File: src/rtl/seven_seg_scanner.sv
// rtl/seven_seg_scanner.sv - 4-digit multiplexed seven-segment scanner with frame-buffered BCD inputs
//
// Purpose: scans temperature (right pair) and setpoint (left pair) onto a
// common-anode display one digit per slot, with an anode-off guard at the
// start of every slot. Inputs are captured only at frame boundaries.
//
// Ports:
//   clk       - system clock, rising edge
//   rst_n     - synchronous active-low reset
//   bcd_temp  - packed BCD temperature {tens, ones}
//   bcd_set   - packed BCD setpoint {tens, ones}
//   an        - active-low anodes, an[0] rightmost
//   seg       - active-low cathodes {g,f,e,d,c,b,a}
//   dp        - active-low decimal point (lit in setpoint-ones slot)
//
// Optional: define SEVEN_SEG_LZ_BLANK_EN to blank a zero tens digit of a valid byte.

module seven_seg_scanner #(
  parameter int REFRESH_DIV  = 100000,
  parameter int BLANK_CYCLES = 1000
) (
  input  logic       clk,
  input  logic       rst_n,
  input  logic [7:0] bcd_temp,
  input  logic [7:0] bcd_set,
  output logic [3:0] an,
  output logic [6:0] seg,
  output logic       dp
);

  localparam int CW = $clog2(REFRESH_DIV);
  localparam logic [CW-1:0] CNT_MAX = CW'(REFRESH_DIV - 1);
  localparam logic [CW-1:0] GUARD_END = CW'(BLANK_CYCLES);

  localparam logic [6:0] SEG_BLANK = 7'h7F;
  localparam logic [6:0] SEG_DASH  = 7'h3F;

  logic [CW-1:0] cnt_q, cnt_d;
  logic [1:0]    idx_q, idx_d;
  logic [7:0]    sh_temp_q, sh_temp_d;
  logic [7:0]    sh_set_q, sh_set_d;
  logic [3:0]    an_q, an_d;
  logic [6:0]    seg_q, seg_d;
  logic          dp_q, dp_d;

  logic       tick;
  logic       guard;
  logic [7:0] sel_byte;
  logic [3:0] digit;
  logic       byte_ok;
  logic [6:0] glyph;

  assign tick = (cnt_q == CNT_MAX);

  always_comb begin
    cnt_d     = tick ? '0 : cnt_q + CW'(1);
    idx_d     = tick ? idx_q + 2'd1 : idx_q;
    sh_temp_d = sh_temp_q;
    sh_set_d  = sh_set_q;
    // Shadows only move on the last cycle of a frame so a frame is never torn.
    if (tick && (idx_q == 2'd3)) begin
      sh_temp_d = bcd_temp;
      sh_set_d  = bcd_set;
    end
  end

  // Decode from the current (pre-load) shadows; new values surface in idx0.
  always_comb begin
    sel_byte = idx_q[1] ? sh_set_q : sh_temp_q;
    digit    = idx_q[0] ? sel_byte[7:4] : sel_byte[3:0];
    byte_ok  = (sel_byte[7:4] <= 4'd9) && (sel_byte[3:0] <= 4'd9);

    case (digit)
      4'd0:    glyph = 7'h40;
      4'd1:    glyph = 7'h79;
      4'd2:    glyph = 7'h24;
      4'd3:    glyph = 7'h30;
      4'd4:    glyph = 7'h19;
      4'd5:    glyph = 7'h12;
      4'd6:    glyph = 7'h02;
      4'd7:    glyph = 7'h78;
      4'd8:    glyph = 7'h00;
      4'd9:    glyph = 7'h10;
      default: glyph = SEG_DASH;
    endcase

    // A bad nibble anywhere in the byte dashes both of its digits.
    if (!byte_ok) begin
      glyph = SEG_DASH;
    end
`ifdef SEVEN_SEG_LZ_BLANK_EN
    else if (idx_q[0] && (digit == 4'd0)) begin
      glyph = SEG_BLANK;
    end
`endif

    guard = (cnt_q < GUARD_END);
    an_d  = 4'b1111;
    seg_d = SEG_BLANK;
    dp_d  = 1'b1;
    if (!guard) begin
      an_d  = ~(4'b0001 << idx_q);
      seg_d = glyph;
      dp_d  = (idx_q != 2'd2);
    end
  end

  always_ff @(posedge clk) begin
    if (!rst_n) begin
      cnt_q     <= '0;
      idx_q     <= 2'd0;
      sh_temp_q <= 8'h00;
      sh_set_q  <= 8'h00;
      an_q      <= 4'b1111;
      seg_q     <= SEG_BLANK;
      dp_q      <= 1'b1;
    end else begin
      cnt_q     <= cnt_d;
      idx_q     <= idx_d;
      sh_temp_q <= sh_temp_d;
      sh_set_q  <= sh_set_d;
      an_q      <= an_d;
      seg_q     <= seg_d;
      dp_q      <= dp_d;
    end
  end

  assign an  = an_q;
  assign seg = seg_q;
  assign dp  = dp_q;

endmodule

File: config.mk
export PLATFORM = ihp-sg13g2
export DESIGN_NAME = seven_seg_scanner
export DESIGN_NICKNAME = d
export VERILOG_FILES = /design/src/rtl/seven_seg_scanner.sv
export SDC_FILE = /design/constraint.sdc
export NUM_CORES = 1
export LEC_CHECK = 0
export BUFFER_PORTS_ARGS = -buffer_cell sg13g2_buf_2
export CORE_AREA = 18 18 108 111
export CTS_CLUSTER_SIZE = 5
export DETAILED_ROUTE_END_ITERATION = 6
export DIE_AREA = 0 0 126 129
export MAX_ROUTING_LAYER = Metal4
export PLACE_DENSITY = 0.82
export SLEW_MARGIN = 30
export SYNTH_ARGS = -nofsm -noshare
export SYNTH_HDL_FRONTEND = slang
export SYNTH_SLANG_ARGS = --single-unit
File: constraint.sdc
create_clock -name clk -period 1.5 [get_ports clk]
set_input_delay 0.225 -clock clk [delete_from_list [all_inputs] [get_ports clk]]
set_output_delay 0.225 -clock clk [all_outputs]
set_load 0.01 [all_outputs]
==> results of run 1 <==
==> power by group through the flow <==
stage | registers, W | logic, W | clock network [W]
floorplan | 0.00164 | 0.0000286 | 0
global placement | 0.00164 | 0.0000477 | 0
detailed placement | 0.00164 | 0.0000482 | 0
CTS | 0.00162 | 0.0000483 | 0.000493
global route | 0.00162 | 0.0000565 | 0.000540
finish | 0.00162 | 0.0000498 | 0.000475
==> sequential cells by signal (all words and copies together) (netlist names) <==
register / flops
cnt_q: 17
sh_temp_q: 8
seg: 7
sh_set_q: 8
an: 4
idx_q: 2
==> worst min path at each step <==
| stage | from | cells past startpoint | to |
|---|---|---|---|
| after global placement | sh_set_q[4] | 2 | sh_set_q[4] |
| after CTS | bcd_set[6] | 3 | sh_set_q[6] |
| after detailed placement | sh_set_q[0] | 2 | sh_set_q[0] |
| after global routing | bcd_temp[2] | 3 | sh_temp_q[2] |
| final | bcd_temp[2] | 3 | sh_temp_q[2] |
| after floorplan | sh_temp_q[4] | 2 | sh_temp_q[4] |
==> worst max-delay path, delay by kind of cell (launching register included) <==
| kind | cells | cell delay (ns) |
|---|---|---|
| AOI/OAI and AO/OA | 1 | 0.12 |
| and+or+nand+nor | 3 | 0.66 |
| buffers and inverters | 1 | 0.18 |
| DFF | 1 | 0.24 |
==> placed cells by master, fill, tap and decap left out, drive strengths merged, types with 7 or more instances in the layout <==
cell,Yosys,routed
buf,19,61
dfrbpq,46,46
tiehi,1,46
o21ai,31,31
a21oi,27,27
nand4,24,24
nor2,14,14
nand3,10,10
and2,8,8
nand2,8,8
inv,5,7
xor2,7,7
==> metal layers <==
metal | routed length (um) | vias up
Metal1 | - | 1041
Metal2 | 3760 | 821
Metal3 | 2890 | 37
Metal4 | 255 | 0
Metal5 | 0 | -
==> through the flow <==
step                      setup WS (ns)  utilization [%]
after detailed placement          0.166             60.1
after global placement            0.254             60.1
after global routing             0.0333             61.8
after floorplan                   0.260                -
final                             0.162             61.8
after CTS                         0.147             61.8
==> cell usage after synthesis, drive strengths merged <==
cell type	instances
and3	3
a221oi	2
and2	8
nor2	14
nand3b	6
dfrbpq	46
mux4	4
nand2	8
nand2b	3
o21ai	31
nor2b	4
xor2	7
or2	3
buf	19
nand4	24
tiehi	1
mux2	1
xnor2	4
and4	3
nand3	10
a21oi	27
nor3	3
inv	5
or3	3
nor4	1
==> final cells by class <==
class,count,area share (%)
multi-input combinational,169,36.6
timing repair buffer,52,8.62
clock buffer,9,2.60
inverter,5,0.541
clock inverter,2,0.216
sequential,46,44.8
tie,46,6.63
==> cell families after synthesis <==
family                 Yosys count  synth area share, %
buffers and inverters           24                 5.00
AND/OR/NAND/NOR                 93                 22.0
flip-flops                      46                 52.2
other                            1                0.168
XOR/XNOR                        11                 3.70
multiplexers                     5                 3.95
AO/OA/AOI/OAI                   60                 13.0
==> summary.md, run 1 <==
| Metric | Value |
|---|---|
| Number of global-route vias before repair | `about 1900` |
| Post-layout net count | `347` |
| Die area | `roughly 0.016 mm^2` |
| Fin. Hold Viols | `0` |
| Starting Density | `roughly 53%` |
| PostCTS Resize Cnt | `0` |
| Final Cell Area | `approximately 0.005 mm^2` |
| Metal2 usage | `between 10% and 20%` |
| Metal3 Resource Use GR | `around 9.1%` |
| DIE HEIGHT | `between 100 and 150 um` |
| Clk sinks | `46` |
| Internal | `between 0.0015 and 0.002 W` |
| Post-synthesis sequential area ratio | `between 50% and 60%` |
| I/O pin cnt | `30` |
| Slew Limit Headroom | `84.2%` |
| Antenna violations before repair | `0` |
| Synth top area cells | `dfrbpq_1 (52%), o21ai_1 (6.5%), nand4_1 (6.0%), a21oi_1 (5.5%), mux4_1 (3.5%)` |
| Wirelength per Cell | `between 20 and 25 um` |
| Max_cap viols | `0` |
| Switching share of total power | `a little over an eighth` |
| Well tap count | `0` |
| Slowest-stage cell, CP | `and4_1` |
| Setup violators final | `0` |
| Final GP Congestion | `between 0.5 and 0.6` |
| Area of the core | `0.00814 mm^2` |
| Layout Cells excl Fill | `329` |
| R2R depth | `5` |
| Seq cells post-synth | `46` |
| Switching power | `between 0.0002 and 0.0003 W` |
| Share of the synthesized area in the top cell type | `52.2%` |
| Max IR drop VDD | `2060 uV` |
| Clock buffer depth | `2` |
| GR peak layer | `Metal2` |
| Cells after Synth | `240` |
| CP peak stage delay | `0.27 ns` |
| Pins over their fanout limit | `0` |
| Seq pwr share | `~76%` |
| CP Launch Type | `register` |
| CTS root buffer | `buf_4` |
| Metal4 Track Usage GR | `less than 1%` |
| Final cycle utilization of the critical path | `roughly 90%` |
| Total design power | `0.00215 W` |
| Fin. max-slew vios | `0` |
| First-pass GRT wire length | `around 11000 um` |
| Clock skew | `0.00297 ns` |
| Total global routing overflow | `0` |
| Mapped cell area | `between 0.004 and 0.005 mm^2` |
| Part of the power in combinational logic | `under 10%` |
| Fillers | `between 400 and 500` |
| Worst slew pin tran | `between 0.3 and 0.4 ns` |
| Final WL | `just under 7000 um` |
| Number of buffers added on ports | `29` |
| Worst Path Arrival | `roughly 1.4 ns` |
| Routed Antenna Nets | `0` |
| CP cell instances | `and4_1 > and4_1 > buf_1 > nand4_1 > a21oi_1` |
| Placed inst area | `between 0.004 and 0.005 mm^2` |
| Area growth from synthesis to layout | `16.5%` |
| Cts hold-fix bufs | `0` |
| Crit path capture type | `register` |
| Reg-to-reg setup timing slack | `0.16 ns` |
| Critical R2R Launch | `cnt_q[0]` |
| Skew-Pair Late Insertion Delay | `approximately 0.23 ns` |
| Req. time, crit path | `1.60 ns` |
| Reg2reg end | `sh_temp_q[6]` |
| Via count | `between 1500 and 2000` |
| Reg area | `between 0.002 and 0.0025 mm^2` |
| Most common cell on crit path | `and4_1` |
| Clock H-tree levels | `3` |
| Drt initial violations | `75` |
| Min Tclk post-route | `around 1.3 ns` |
| CP Capture Point | `sh_temp_q[6]` |
| Die width | `around 130 um` |
| Yosys warns | `1` |
| Fmax | `about 0.75 GHz` |
| Status | `finished clean` |
| CP startpoint | `cnt_q[0]` |
| RSZ-0062 raised after global routing | `false` |
| Placed Instances | `318` |
| Yosys cell types | `30` |
| CTS tree | `built` |
| Worst-path clk slew | `around 0.04 ns` |
| Pwr dens | `roughly 430 mW/mm^2` |
| Drt first pass iters | `4` |
| Worst hold slack | `around 0.18 ns` |
| Gr usage total | `8.89%` |
| Setup TNS | `0 ns` |
| Largest net degree at the start of global routing | `9` |
| Postcts setup bufs | `0` |
| TritonCTS buffer count | `9` |
| Clock share of power | `22.1%` |
| Ant. Diodes | `0` |
| Share of layout cells above drive strength 1 | `15.5%` |
| Rows | `24` |
| WS Path Type | `register to register` |
| Vias per cell | `5.77` |
| Leakage | `213 nW` |
| DRC | `0` |
| HPWL after DPL | `5430 um` |
| CP max FO | `7` |
| Worst Hold Class | `input pin to register` |
| Synthesized area per cell | `~18 um^2` |
| Multi-input gate area | `about 0.0018 mm^2` |
| Cell taking the most area after synthesis | `dfrbpq_1` |
(Power assumes the default switching activity.)
==> run 2: changes to the inputs <==
--- a/config.mk
+++ b/config.mk
@@ -7,6 +7,7 @@
 export LEC_CHECK = 0
 export BUFFER_PORTS_ARGS = -buffer_cell sg13g2_buf_2
 export CORE_AREA = 18 18 108 111
+export CTS_BUF_LIST = sg13g2_buf_8
 export CTS_CLUSTER_SIZE = 5
 export DETAILED_ROUTE_END_ITERATION = 6
 export DIE_AREA = 0 0 126 129
==> run 2 against run 1 <==
  * Sequential share of layout area fell by 0.71 points
  * Clock power rose by 54%
  * Combinational power barely moved
  * Utilization rose by 1.0 points
  * First-iteration DRC count rose by 20%
  * Total power rose by 12%
  * Worst setup slack got worse by 0.0038 ns
  * Non-clock buffer count did not move
  * Critical path type unchanged
  * Critical endpoint unchanged
  * Worst hold slack improved by 0.062 ns
  * Largest power group unchanged
  * Maximum frequency fell by 0.29%
  * Clock skew fell by 0.00067 ns
==> summary.md, run 2 (synthesis results as in run 1) <==
| Metric | Value |
|---|---|
| Final cycle utilization of the critical path | `89.5% (+0.26 points)` |
| Max IR drop VDD | `2580 uV (+25%)` |
| Switching share of total power | `13.4% (+0.075 points)` |
| CP cell instances | `and4_1 > and4_1 > buf_1 > nand4_1 > a21oi_1` |
| Post-layout net count | `347 (unchanged)` |
| First-pass GRT wire length | `11200 um (-0.13%)` |
| Final WL | `6890 um (-0.20%)` |
| Worst Path Buf+Inv | `1 (unchanged)` |
| Routed Antenna Nets | `0 (unchanged)` |
| Max_cap viols | `0 (unchanged)` |
| CP peak stage delay | `0.27 ns (about the same)` |
| PostCTS Resize Cnt | `0 (unchanged)` |
| Vias per cell | `5.78 (about the same)` |
| Starting Density | `53.1% (unchanged)` |
| Switching power | `0.000324 W (+13%)` |
| Fin. max-slew vios | `0 (unchanged)` |
| Worst Path Arrival | `1.38 ns (-0.05 ns)` |
| Worst hold slack | `0.237 ns (+0.0618 ns)` |
| Skew-Pair Late Insertion Delay | `0.17 ns (-0.06 ns)` |
| Wire length on Metal4 | `241 um (-5.5%)` |
| Fmax | `0.745 GHz (-0.29%)` |
| CTS tree | `built` |
| Setup violators final | `0 (unchanged)` |
| Req. time, crit path | `1.54 ns (-0.06 ns)` |
| WL Metal3 | `2900 um (+0.24%)` |
| Leakage | `212 nW (-0.54%)` |
| Biggest register | `cnt_q` |
| Postcts setup bufs | `0 (unchanged)` |
| Wirelength per Cell | `20.9 um (-0.20%)` |
| Area of the core | `0.00814 mm^2 (unchanged)` |
| TritonCTS buffer count | `9 (unchanged)` |
| DIE HEIGHT | `129 um (unchanged)` |
| Drt initial violations | `90 (+20%)` |
| Worst-path clk slew | `0.03 ns (about the same)` |
| Pwr dens | `472 mW/mm^2 (+10%)` |
| Biggest regs | `cnt_q (17), sh_set_q (8), sh_temp_q (8)` |
| Total global routing overflow | `0 (unchanged)` |
| CP Launch Type | `register` |
| Clock skew | `0.00230 ns (-0.000675 ns)` |
| Total design power | `0.00241 W (+12%)` |
| CTS root buffer | `buf_8` |
| Fin. Hold Viols | `0 (unchanged)` |
| Final worst slack | `0.158 ns (-0.00383 ns)` |
| Max reg flops | `17 (unchanged)` |
| Metal2 WL | `3750 um (-0.21%)` |
| Seq pwr share | `67.6% (-8.0 points)` |
| Antenna violations before repair | `0 (unchanged)` |
| Clk sinks | `46 (unchanged)` |
| Final GP Congestion | `0.581 (unchanged)` |
| Final Cell Area | `0.00511 mm^2 (+1.6%)` |
| Die area | `0.0163 mm^2 (unchanged)` |
| Crit path max-delay family | `simple AND/OR/NAND/NOR gates` |
| Share of layout cells above drive strength 1 | `15.5% (unchanged)` |
| I/O pin cnt | `30 (unchanged)` |
| Min Tclk post-route | `1.34 ns (+0.00383 ns)` |
| Clock buffer depth | `2 (unchanged)` |
| Largest net degree at the start of global routing | `9 (unchanged)` |
| Slew Limit Headroom | `84.7% (+0.52 points)` |
| Well tap count | `0 (unchanged)` |
| Number of buffers added on ports | `29 (unchanged)` |
| Ant. Diodes | `0 (unchanged)` |
| Cts hold-fix bufs | `0 (unchanged)` |
| Clock H-tree levels | `3 (unchanged)` |
| Clock share of power | `30.4% (+8.3 points)` |
| CP max FO | `7 (unchanged)` |
| Number of global-route vias before repair | `1917 (+0.16%)` |
| Status | `finished clean` |
| Die width | `126 um (unchanged)` |
| Via count | `1900 (+0.053%)` |
| Internal | `0.00209 W (+12%)` |
| Worst slew pin tran | `0.384 ns (-0.0129 ns)` |
| Worst slack, placed | `0.166 ns (unchanged)` |
| Crit path capture type | `register` |
| Commonest non-fill, non-tap cells in the layout | `dfrbpq_1 (46), tiehi (46), o21ai_1 (31), buf_2 (31), a21oi_1 (26)` |
| Part of the power in combinational logic | `2.1% (-0.2 points)` |
| Fillers | `424 (-2.3%)` |
| Pins over their fanout limit | `0 (unchanged)` |
| HPWL after DPL | `5430 um (unchanged)` |
| Rows | `24 (unchanged)` |
| Placed inst area | `0.00489 mm^2 (unchanged)` |
| Gr usage total | `8.79% (-0.099 points)` |
| Most common cell on crit path | `and4_1` |
| Worst Hold Class | `input pin to register` |
| Drt first pass iters | `4 (unchanged)` |
| WS Path Type | `register to register` |
| DRC | `0 (unchanged)` |
| RSZ-0062 raised after global routing | `false` |
| Setup TNS | `0 ns (unchanged)` |
| Slowest-stage cell, CP | `and4_1` |
| Area growth from synthesis to layout | `18.4%` |
==> run 2: through the flow <==
step	instances	util (%)
finish	329	62.8
global route	329	62.8
CTS	329	62.8
detailed placement	318	60.1
global placement	318	60.1
floorplan	285	-
==> run 2: cell type report <==
cell class | count | area [um^2] | share of cell area [%]
flip-flops and latches | 46 | 2250 | 44.1
clock inverters | 2 | 10.9 | 0.213
clock buffers | 9 | 212 | 4.15
inverters | 5 | 27.2 | 0.532
tie cells | 46 | 334 | 6.53
repair buffers | 52 | 434 | 8.48
multi-input cells | 169 | 1840 | 36.0
==> run 2: final timing paths <==
check / slack [ns] / cells after the start / from / to
max: 0.16 / 5 / cnt_q[0] / sh_temp_q[6]
min: 0.24 / 3 / bcd_temp[2] / sh_temp_q[2]
max reg2reg: 0.16 / 5 / cnt_q[0] / sh_temp_q[6]
min reg2reg: 0.30 / 2 / sh_set_q[0] / sh_set_q[0]
==> run 2: routing by layer <==
| layer | vias to the layer above | track usage [%] | share of wire [%] |
|---|---|---|---|
| Metal2 | 812 | 16.9 | 54 |
| Metal4 | 0 | 0.152 | 3.5 |
| Metal1 | 1044 | - | - |
| Metal3 | 44 | 9.18 | 42 |
| Metal5 | - | - | 0 |
==> run 2: power by group through the flow <==
stage / registers, W / logic [W] / clock network [W]
global placement: 0.00164 / 0.0000477 / 0
CTS: 0.00163 / 0.0000483 / 0.000751
global route: 0.00163 / 0.0000566 / 0.000794
detailed placement: 0.00164 / 0.0000482 / 0
finish: 0.00163 / 0.0000501 / 0.000732
floorplan: 0.00164 / 0.0000286 / 0
==> run 2: worst register-to-register path, stage by stage (launching register included) <==
cell and delay [ns]:
dfrbpq_1 0.23, and4_1 0.23, and4_1 0.27, buf_1 0.18, nand4_1 0.17, a21oi_1 0.12
